`src/rtl/sample_player_if.sv`:
```
// Bus bundle for sample_player: memory write port, playback control and the
// sample stream that feeds fir_filter.data_in.
interface sample_player_if #(
   parameter int N     = 16,
   parameter int AW    = 5,
   parameter int DIV_W = 8
);
   logic             wr_en;
   logic [AW-1:0]    wr_addr;
   logic [N-1:0]     wr_data;
   logic             start;
   logic             stop;
   logic [AW-1:0]    length;
   logic [DIV_W-1:0] rate_div;
   logic [N-1:0]     sample_out;
   logic             sample_valid;
   logic             busy;
   logic             done;

   modport master (
      output wr_en, wr_addr, wr_data, start, stop, length, rate_div,
      input  sample_out, sample_valid, busy, done
   );

   modport slave (
      input  wr_en, wr_addr, wr_data, start, stop, length, rate_div,
      output sample_out, sample_valid, busy, done
   );
endinterface

```
`src/rtl/sample_player.sv`:
```
// Programmable sample source: 2^AW x N memory replayed at a divided rate with a
// zero-order hold. Define SAMPLE_PLAYER_LOOP_EN to loop playback instead of one-shot.
module sample_player #(
   parameter int N     = 16,
   parameter int AW    = 5,
   parameter int DIV_W = 8
) (
   input logic            clk,
   input logic            reset,
   sample_player_if.slave bus
);

   localparam logic [0:0] IDLE = 1'b0;
   localparam logic [0:0] PLAY = 1'b1;

   logic [0:0]       state_q, state_d;
   logic [AW-1:0]    addr_q, addr_d;
   logic [AW-1:0]    len_q, len_d;
   logic [DIV_W-1:0] cnt_q, cnt_d;
   logic [DIV_W-1:0] div_q, div_d;
   logic [N-1:0]     sampleOut_q, sampleOut_d;
   logic             sampleValid_q, sampleValid_d;
   logic             done_q, done_d;
   logic [N-1:0]     mem_q [0:(1<<AW)-1];
   logic             tick;

   assign tick = (cnt_q == div_q);

   // Next-state logic; stop has priority over a tick so an aborted run emits nothing
   always_comb begin
      state_d       = state_q;
      addr_d        = addr_q;
      len_d         = len_q;
      cnt_d         = cnt_q;
      div_d         = div_q;
      sampleOut_d   = sampleOut_q;
      sampleValid_d = 1'b0;
      done_d        = 1'b0;
      case (state_q)
         IDLE: begin
            if (bus.start && !bus.stop) begin
               state_d = PLAY;
               addr_d  = '0;
               cnt_d   = '0;
               len_d   = bus.length;
               div_d   = bus.rate_div;
            end
         end
         PLAY: begin
            if (bus.stop) begin
               state_d = IDLE;
            end else if (tick) begin
               sampleOut_d   = mem_q[addr_q];
               sampleValid_d = 1'b1;
               cnt_d         = '0;
               if (addr_q == len_q) begin
                  done_d = 1'b1;
                  addr_d = '0;
`ifdef SAMPLE_PLAYER_LOOP_EN
                  state_d = PLAY;
`else
                  state_d = IDLE;
`endif
               end else begin
                  addr_d = addr_q + 1'b1;
               end
            end else begin
               cnt_d = cnt_q + 1'b1;
            end
         end
         default: state_d = IDLE;
      endcase
   end

   always_ff @(posedge clk) begin
      if (reset) begin
         state_q       <= IDLE;
         addr_q        <= '0;
         len_q         <= '0;
         cnt_q         <= '0;
         div_q         <= '0;
         sampleOut_q   <= '0;
         sampleValid_q <= 1'b0;
         done_q        <= 1'b0;
      end else begin
         state_q       <= state_d;
         addr_q        <= addr_d;
         len_q         <= len_d;
         cnt_q         <= cnt_d;
         div_q         <= div_d;
         sampleOut_q   <= sampleOut_d;
         sampleValid_q <= sampleValid_d;
         done_q        <= done_d;
      end
   end

   // Memory survives reset; writes are accepted only while idle
   always_ff @(posedge clk) begin
      if (state_q == IDLE && bus.wr_en) begin
         mem_q[bus.wr_addr] <= bus.wr_data;
      end
   end

   assign bus.sample_out   = sampleOut_q;
   assign bus.sample_valid = sampleValid_q;
   assign bus.busy         = (state_q == PLAY);
   assign bus.done         = done_q;

endmodule

```
`src/flat_wrapper.sv`:
```
// flat-port wrapper written by rule: the top's interface ports become plain ports
module sample_player_flat 
#(
   parameter int N     = 16,
   parameter int AW    = 5,
   parameter int DIV_W = 8
)
  (clk, reset, bus_wr_en, bus_wr_addr, bus_wr_data, bus_start, bus_stop, bus_length, bus_rate_div, bus_sample_out, bus_sample_valid, bus_busy, bus_done);
  sample_player_if #(.N(N), .AW(AW), .DIV_W(DIV_W)) bus_i ();
  input logic clk;
  input logic reset;
  input wire logic [$bits(bus_i.wr_en)-1:0] bus_wr_en;
  input wire logic [$bits(bus_i.wr_addr)-1:0] bus_wr_addr;
  input wire logic [$bits(bus_i.wr_data)-1:0] bus_wr_data;
  input wire logic [$bits(bus_i.start)-1:0] bus_start;
  input wire logic [$bits(bus_i.stop)-1:0] bus_stop;
  input wire logic [$bits(bus_i.length)-1:0] bus_length;
  input wire logic [$bits(bus_i.rate_div)-1:0] bus_rate_div;
  output wire logic [$bits(bus_i.sample_out)-1:0] bus_sample_out;
  output wire logic [$bits(bus_i.sample_valid)-1:0] bus_sample_valid;
  output wire logic [$bits(bus_i.busy)-1:0] bus_busy;
  output wire logic [$bits(bus_i.done)-1:0] bus_done;
  assign bus_i.wr_en = bus_wr_en;
  assign bus_i.wr_addr = bus_wr_addr;
  assign bus_i.wr_data = bus_wr_data;
  assign bus_i.start = bus_start;
  assign bus_i.stop = bus_stop;
  assign bus_i.length = bus_length;
  assign bus_i.rate_div = bus_rate_div;
  assign bus_sample_out = bus_i.sample_out;
  assign bus_sample_valid = bus_i.sample_valid;
  assign bus_busy = bus_i.busy;
  assign bus_done = bus_i.done;
  sample_player #(.N(N), .AW(AW), .DIV_W(DIV_W)) u_core (.clk(clk), .reset(reset), .bus(bus_i));
endmodule
```
`config.mk`:
```
export PLATFORM = asap7
export DESIGN_NAME = sample_player_flat
export DESIGN_NICKNAME = d
export VERILOG_FILES = /design/src/rtl/sample_player_if.sv /design/src/rtl/sample_player.sv /design/src/flat_wrapper.sv
export SDC_FILE = /design/constraint.sdc
export NUM_CORES = 1
export LEC_CHECK = 0
export ABC_CLOCK_PERIOD_IN_PS = 425
export BUFFER_PORTS_ARGS = -buffer_cell BUFx2_ASAP7_75t_R
export CORE_ASPECT_RATIO = 0.6
export CORE_MARGIN = 1
export CORE_UTILIZATION = 50
export CORNER = WC
export CTS_CLUSTER_SIZE = 14
export DETAILED_ROUTE_END_ITERATION = 8
export PLACE_DENSITY_LB_ADDON = 0.12
export SLEW_MARGIN = 20
export SYNTH_ARGS = -nofsm -noshare
export SYNTH_HDL_FRONTEND = slang
export SYNTH_SLANG_ARGS = --single-unit
export TNS_END_PERCENT = 100
```
`constraint.sdc`:
```
# times in ps, capacitances in fF
create_clock -name clk -period 425 [get_ports clk]
set_input_delay 42.5 -clock clk [delete_from_list [all_inputs] [get_ports clk]]
set_output_delay 42.5 -clock clk [all_outputs]
set_load 2 [all_outputs]
```
# Word-level counts from Yosys, hierarchy flattened
# Memories as Yosys holds them, arrays and structs flattened. A register that Yosys moved wholly into a read port is not among the register bits.
# Cells that the tools add are included.
[totals] register_bits=29 mem_bits_rw=512 output_inout_bits=19 n_memories=1
[classes] add_sub_neg=2 n_eq_ne=5 n_mux=18 n_bitwise=3 n_reduce_logical=9
[mem_list] name="u_core.mem_q" depth=32 word_bits=16 read_ports=1 rd_ports_with_merged_regs=1 write_ports=1 line="sample_player.sv:24" rtl="logic [N-1:0] mem_q [0:(1<<AW)-1];"
[ops] operator="8-bit 2-to-1 mux" count=3
[ops] operator="5-bit 2-to-1 mux" count=4
[ops] operator="8-bit case mux with 2 select lines" count=1
[ops] operator="5-bit case mux with 2 select lines" count=1
[ops] operator="8-bit by 1-bit adder with 8-bit output (second input constant)" count=1
[ops] operator="8-bit equality test" count=1
[ops] operator="1-bit 2-to-1 mux" count=8
[ops] operator="3-bit AND reduction" count=2
[ops] operator="5-bit by 1-bit adder with 5-bit output (second input constant)" count=1
[ops] operator="5-bit equality test" count=1
[ops] operator="2-bit != test (second input constant)" count=2
[ops] operator="2-bit AND reduction" count=2
[ops] operator="4-bit OR reduction" count=1
[ops] operator="1-bit inverter" count=3
[ops] operator="3-bit OR reduction" count=1
[ops] operator="1-bit logical AND" count=2
[ops] operator="2-bit by 1-bit != test with 1-bit output (second input constant)" count=1
[ops] operator="1-bit case mux with 2 select lines" count=1
[ops] operator="1-bit logical NOT" count=1

# Logic depth before layout (Yosys ltp)
# Gate-level depths: netlist of the first run.
[depth] depth_word=5 depth_mapped=10

# Worst setup path after synthesis of the first run
# OpenSTA, ideal clock, no wires.
[synth_path] kind="reg-to-reg" startpoint="register u_core.cnt_q[0]" endpoint="register u_core.addr_q[2]" arrival_time_ps=412.5 required_time_ps=398.1 setup_slack_ps=-14.3 path_stages_with_launch=9 path_buffers=2 cell_sequence="DFFHQNx1 > XNOR2x1 > AND4x2 > AND2x4 > OA21x2 > BUFx6f > AND3x1 > OA211x2 > BUFx6f"
[synth_between] elab_chain_len=3
[synth_lines] element="start: declaration" line="sample_player.sv:19" rtl="logic [DIV_W-1:0] cnt_q, cnt_d;"
[synth_lines] element="start signal: assignment" line="sample_player.sv:89" rtl="cnt_q <= cnt_d;"
[synth_lines] element="8-bit equality test" line="sample_player.sv:27" rtl="assign tick = (cnt_q == div_q);"
[synth_lines] element="2-bit != test (no line)"
[synth_lines] element="3-bit AND reduction (no line)"
[synth_lines] element="end signal: assignment" line="sample_player.sv:87" rtl="addr_q <= addr_d;"
[synth_lines] element="end: declaration" line="sample_player.sv:17" rtl="logic [AW-1:0] addr_q, addr_d;"
# No other way between the ends.
# A chain may end at the register's enable or synchronous reset.

==> metrics.txt, run 1 <==
outcome complete, but fails checks; failing checks setup timing; clk slew on worst S/H paths 21 ps; post-synth top area share 43.5%; global-route wire length before repair 13400 um; Die X 37.3 um; total power 3.64 mW; Detailed Place HPWL 6290 um; final worst slack -82.2 ps; crit path launch u_core.addr_q[0]; maximum vdd ir drop 3.20 mV; synth cell count leaders DFFHQNx1 (557), AO21x1 (497), NOR2x1 (451), BUFx2 (222), NAND2x1 (215); Slew @ Worst Pin 222 ps; Synth Cell Area 374 um^2; Overflow after GRT 0; Hold Path Class input port to register; DRC Markers 0; MaxCap Viol Count 0; Final ANT Viol Nets 0; IO Port Bufs 57; Tot GR Track Use 12.5%; leakage 5110 nW; First-pass DRT Iterations 4; row cnt 78; die height 23.2 um; ordered list of cells on the worst path BUFx12f, INVx13, BUFx12f, NAND2x1, OA211x2, OR4x1, AO21x1, AND3x2; setup violators final 21; Filler Cell Count 3612; Worst-Skew Late Latency 139 ps; Slew headroom 30.6%; Worst path max stage delay 128 ps; crit path DAT 630 ps; Synth area leader DFFHQNx1; top cells by area, synth DFFHQNx1 (43%), AO21x1 (12%), NOR2x1 (11%), OA211x2 (5.4%), NAND2x1 (5.0%); H-tree depth reported by CTS 2; slowest CP cell DFFHQNx3; most instantiated library cell after synthesis DFFHQNx1; Worst R2R Start u_core.addr_q[0]; CP Launch Type register; most numerous cell on the critical path BUFx12f; DIE AREA 865 um^2; cell area after layout 404 um^2; RSZ-0062 raised after global routing true; clock sinks 557; layout net count 2991; Syn Nets 2911; pin count of the biggest net entering global routing 38; DR vias 25900; yosys warns 1; final slew viol count 0; library cells used by synthesis 35; register area share after synthesis 43.5%; Pwr Density 9010 nW/um^2; fraction of registers with async set/reset 0%; Hold WS 4.68 ps; Hold Startpoint bus_wr_data[3]; syn avg cell area 0.130 um^2; Placed Area 382 um^2; main flop type after synthesis DFFHQNx1; vias in the first global route 22000; Diodes inserted 0; CP bufs+invs 3; CTS tree built; fin crit share 119%; Critical Path Fanout Max 25; Crit Path Class register to register; Top delay family on crit path flip-flops; Syn Inst Count 2872; Iter 0 DRT Violations 738; Core ar. 743 um^2; Critical Path End Type register; Seq cells post-synth 557; routed len/inst 2.92 um; max frequency 1970 MHz; CTS buffer count 45; root buffer cell BUFx8; Clock Skew 13.4 ps; ratio of cells with drive above 1 in the final layout 28.5%; Ports 58; Final TNS setup -1421 ps; vias per cell 8.21; Critical Path RT 548 ps; Final Hold Viols 0; initial core utilization 50.3%; CTS max path bufs 3; routability cong. 0.596; area delta synth->final 8.15%; crit path time final 507 ps; final WL 9220 um
## state kept, by name (all words and copies together), names as in the netlist
register and count:
u_core.len_q 5, u_core.cnt_q 8, u_core.bus.done 1, u_core.addr_q 5, u_core.bus.sample_valid 1, u_core.bus.sample_out 16
u_core.div_q 8, u_core.mem_q 512, u_core.bus.busy 1
## timing repair
| action | CTS | global route |
|---|---|---|
| endpoints found under the hold margin | 150 | 9 |
| gates resized for setup | 28 | 12 |
| setup buffers | 8 | 1 |
| pin swaps | 10 | 4 |
| endpoints found under the setup margin | 21 | 69 |
| hold buffers | 45 | 9 |
| gates cloned | 3 | 1 |
## metal layers
metal / up-vias / track usage (%) / wire length [um]
M1: 9730 / - / -
M7: - / 0 / 0
M2: 14400 / 35.4 / 4190
M3: 1663 / 19.5 / 3460
M5: 10 / 1.33 / 103
M6: 0 / 0.963 / 75
M4: 116 / 5.56 / 1400
## through the flow
stage	utilization (%)	cells	worst slack, ps
2_1_floorplan	-	2872	-8.36
3_3_place_gp	51.5	3034	-72.5
3_5_place_dp	51.5	3034	-74.5
4_1_cts	54.3	3143	-72.6
5_1_grt	54.4	3154	-89.9
6_report	54.4	3154	-82.2
## power breakdown
| group | internal, mW | switching [mW] | leakage, nW |
|---|---|---|---|
| logic | 0.461 | 0.288 | 3040 |
| clock network | 0.555 | 0.433 | 310 |
| registers | 1.69 | 0.206 | 1760 |
| total | 2.71 | 0.927 | 5110 |
## final timing paths
check	end	slack (ps)	cells after the start
worst max-delay path	u_core.bus.sample_out[13]	-82	8
worst min-delay path	u_core.mem_q[26][3]	5	2
worst max register to register	u_core.bus.sample_out[13]	-82	8
worst min register to register	u_core.mem_q[24][8]	97	2
## cells by family (layout without fill, tap and decap cells)
kind of cell	Yosys count	count (layout)	synth area share, %
flops	557	557	43.5
simple gates	923	923	22.0
compound gates	940	940	26.1
buf+inv	435	521	7.74
xor+xnor	17	17	0.745
## cell usage in the layout, fill, tap and decap left out, drive strengths merged, types with 2 or more instances in the layout
| master | count |
|---|---|
| NAND2 | 215 |
| AOI211 | 32 |
| OAI21 | 68 |
| AND2 | 56 |
| AO21 | 497 |
| OR2 | 99 |
| OR3 | 10 |
| XNOR2 | 14 |
| OA21 | 102 |
| XOR2 | 3 |
| AND4 | 11 |
| AOI21 | 2 |
| BUF | 362 |
| AND3 | 46 |
| DFFHQN | 557 |
| AO221 | 32 |
| NOR2 | 451 |
| AOI22 | 16 |
| INV | 159 |
| OR4 | 33 |
| OAI22 | 16 |
| OA211 | 174 |
## layout make-up
class	count	area [um^2]	area share (%)
multi-input combinational	1880	183	45.2
sequential	557	162	40.2
timing repair buffer	309	31.8	7.86
clock buffer	53	14.4	3.57
inverter	159	7.23	1.79
tap	196	5.72	1.41
Power figures use the tool's default switching activity.
==> run 2: changes to the inputs <==
--- a/config.mk
+++ b/config.mk
@@ -13,7 +13,7 @@
 export CORNER = WC
 export CTS_CLUSTER_SIZE = 14
 export DETAILED_ROUTE_END_ITERATION = 8
-export PLACE_DENSITY_LB_ADDON = 0.12
+export PLACE_DENSITY_LB_ADDON = 0.1
 export SLEW_MARGIN = 20
 export SYNTH_ARGS = -nofsm -noshare
 export SYNTH_HDL_FRONTEND = slang
==> constraint.sdc (replaced) <==
# times in ps, capacitances in fF
create_clock -name clk -period 425 [get_ports clk]
set_input_delay 42.5 -clock clk [delete_from_list [all_inputs] [get_ports clk]]
set_output_delay 42.5 -clock clk [all_outputs]
set_load 10 [all_outputs]
==> metrics.txt, run 2 (synthesis results as in run 1) <==
routability cong. 0.599; Hold WS 9.07 ps; crit path DAT 622 ps; commonest non-fill, non-tap cell in the layout DFFHQNx1; maximum vdd ir drop 3.26 mV; pin count of the biggest net entering global routing 40; total power 3.70 mW; area delta synth->final 8.70%; final slew viol count 0; vias per cell 8.10; Slew headroom 30.2%; max frequency 2020 MHz; Filler Cell Count 3724; DR vias 25800; Reg2Reg Setup Slack -71 ps; Diodes inserted 0; Crit Path Class register to register; ratio of cells with drive above 1 in the final layout 29.3%; First-pass DRT Iterations 4; Critical Path End Type register; layout net count 3018; Biggest register u_core.mem_q; CP Launch Type register; CTS buffer count 45; vias in the first global route 22100; Die X 37.3 um; Final ANT Viol Nets 0; row cnt 78; fin crit share 117%; Core ar. 743 um^2; root buffer cell BUFx8; number of flip-flops in the largest register 512; RSZ-0062 raised after global routing true; Hold Path Class input port to register; DIE AREA 865 um^2; Ports 58; Worst-Skew Late Latency 142 ps; DRC Markers 0; Clock Skew 15.1 ps; crit path launch u_core.addr_q[0]; Final Hold Viols 0; Iter 0 DRT Violations 575; setup violators final 22; Worst R2R Start u_core.addr_q[0]; global-route wire length before repair 13400 um; clock sinks 557; final worst slack -71.2 ps; Critical Path RT 551 ps; Tot GR Track Use 12.6%; outcome complete, but fails checks; failing checks setup timing; IO Port Bufs 57; reg2reg path depth 8; Critical Path Fanout Max 18; worst setup path endpoint u_core.bus.sample_out[7]; clk slew on worst S/H paths 21 ps; Slew @ Worst Pin 223 ps; Pwr Density 9100 nW/um^2; Detailed Place HPWL 6350 um; H-tree depth reported by CTS 2; CTS tree built; routed len/inst 2.91 um; die height 23.2 um; most frequent cells in the layout DFFHQNx1 (553), AO21x1 (497), NOR2x1 (450); crit path time final 496 ps; leakage 5160 nW; MaxCap Viol Count 0; Overflow after GRT 0; Util after Layout 54.7%; r2r endpoint u_core.bus.sample_out[7]; initial core utilization 50.3%; CTS max path bufs 3; final WL 9270 um
-- run 2: worst max-delay path, stage by stage, from the launching register on --
cell      delay (ps)
DFFHQNx3         133
BUFx6f            48
INVx11            22
BUFx12f           38
NAND2x1           16
OA211x2           56
OR4x1             78
AO21x1            46
AND3x2            29
-- run 2: what timing repair did --
action,CTS,global route
hold buffers,61,0
gates resized for setup,22,25
setup endpoints to repair,22,58
setup buffers,6,6
pin swaps,12,17
gates cloned,2,2
endpoints found under the hold margin,146,0
-- run 2: worst min path at each step --
| stage | startpoint | endpoint | slack (ps) | cells past startpoint |
|---|---|---|---|---|
| floorplan | reset | u_core.bus.sample_valid | 40 | 1 |
| global placement | u_core.mem_q[20][14] | u_core.mem_q[20][14] | 96 | 2 |
| detailed placement | u_core.mem_q[24][8] | u_core.mem_q[24][8] | 96 | 2 |
| finish | bus_stop | u_core.bus.busy | 9 | 4 |
| CTS | bus_stop | u_core.bus.busy | 0.2 | 4 |
| global route | bus_stop | u_core.bus.busy | 0.5 | 4 |
-- run 2: through the flow --
step / std cells / setup slack, ps / TNS [ps] / instance area, um^2
floorplan: 2872 / -8.36 / -8.36 / 374
CTS: 3179 / -66.6 / -1078 / 405
finish: 3186 / -71.2 / -1193 / 406
detailed placement: 3052 / -71.8 / -877 / 383
global route: 3186 / -84.6 / -1463 / 406
global placement: 3052 / -73.0 / -875 / 383
-- run 2: power breakdown --
group | switching, mW | internal, mW | leakage, nW
Clock | 0.444 | 0.587 | 329
Sequential | 0.212 | 1.69 | 1760
Combinational | 0.293 | 0.463 | 3060
Total | 0.950 | 2.74 | 5160
-- run 2: per-layer routing --
metal / up-vias / global-route usage, % / wire length [um]
M3: 1625 / 20.8 / 3680
M7: - / 0 / 0
M1: 9789 / - / -
M5: 2 / 1.45 / 119
M2: 14300 / 35.7 / 4250
M4: 125 / 4.11 / 1210
M6: 0 / 0 / 3
-- run 2: layout make-up --
class	instances	area [um^2]	area share [%]
Multi-Input combinational cell	1880	183	45.0
Inverter	159	7.22	1.78
Tap cell	196	5.72	1.41
Clock inverter	1	0.146	0.0359
Timing Repair Buffer	336	32.8	8.07
Sequential cell	557	162	40.0
Clock buffer	57	15.2	3.74
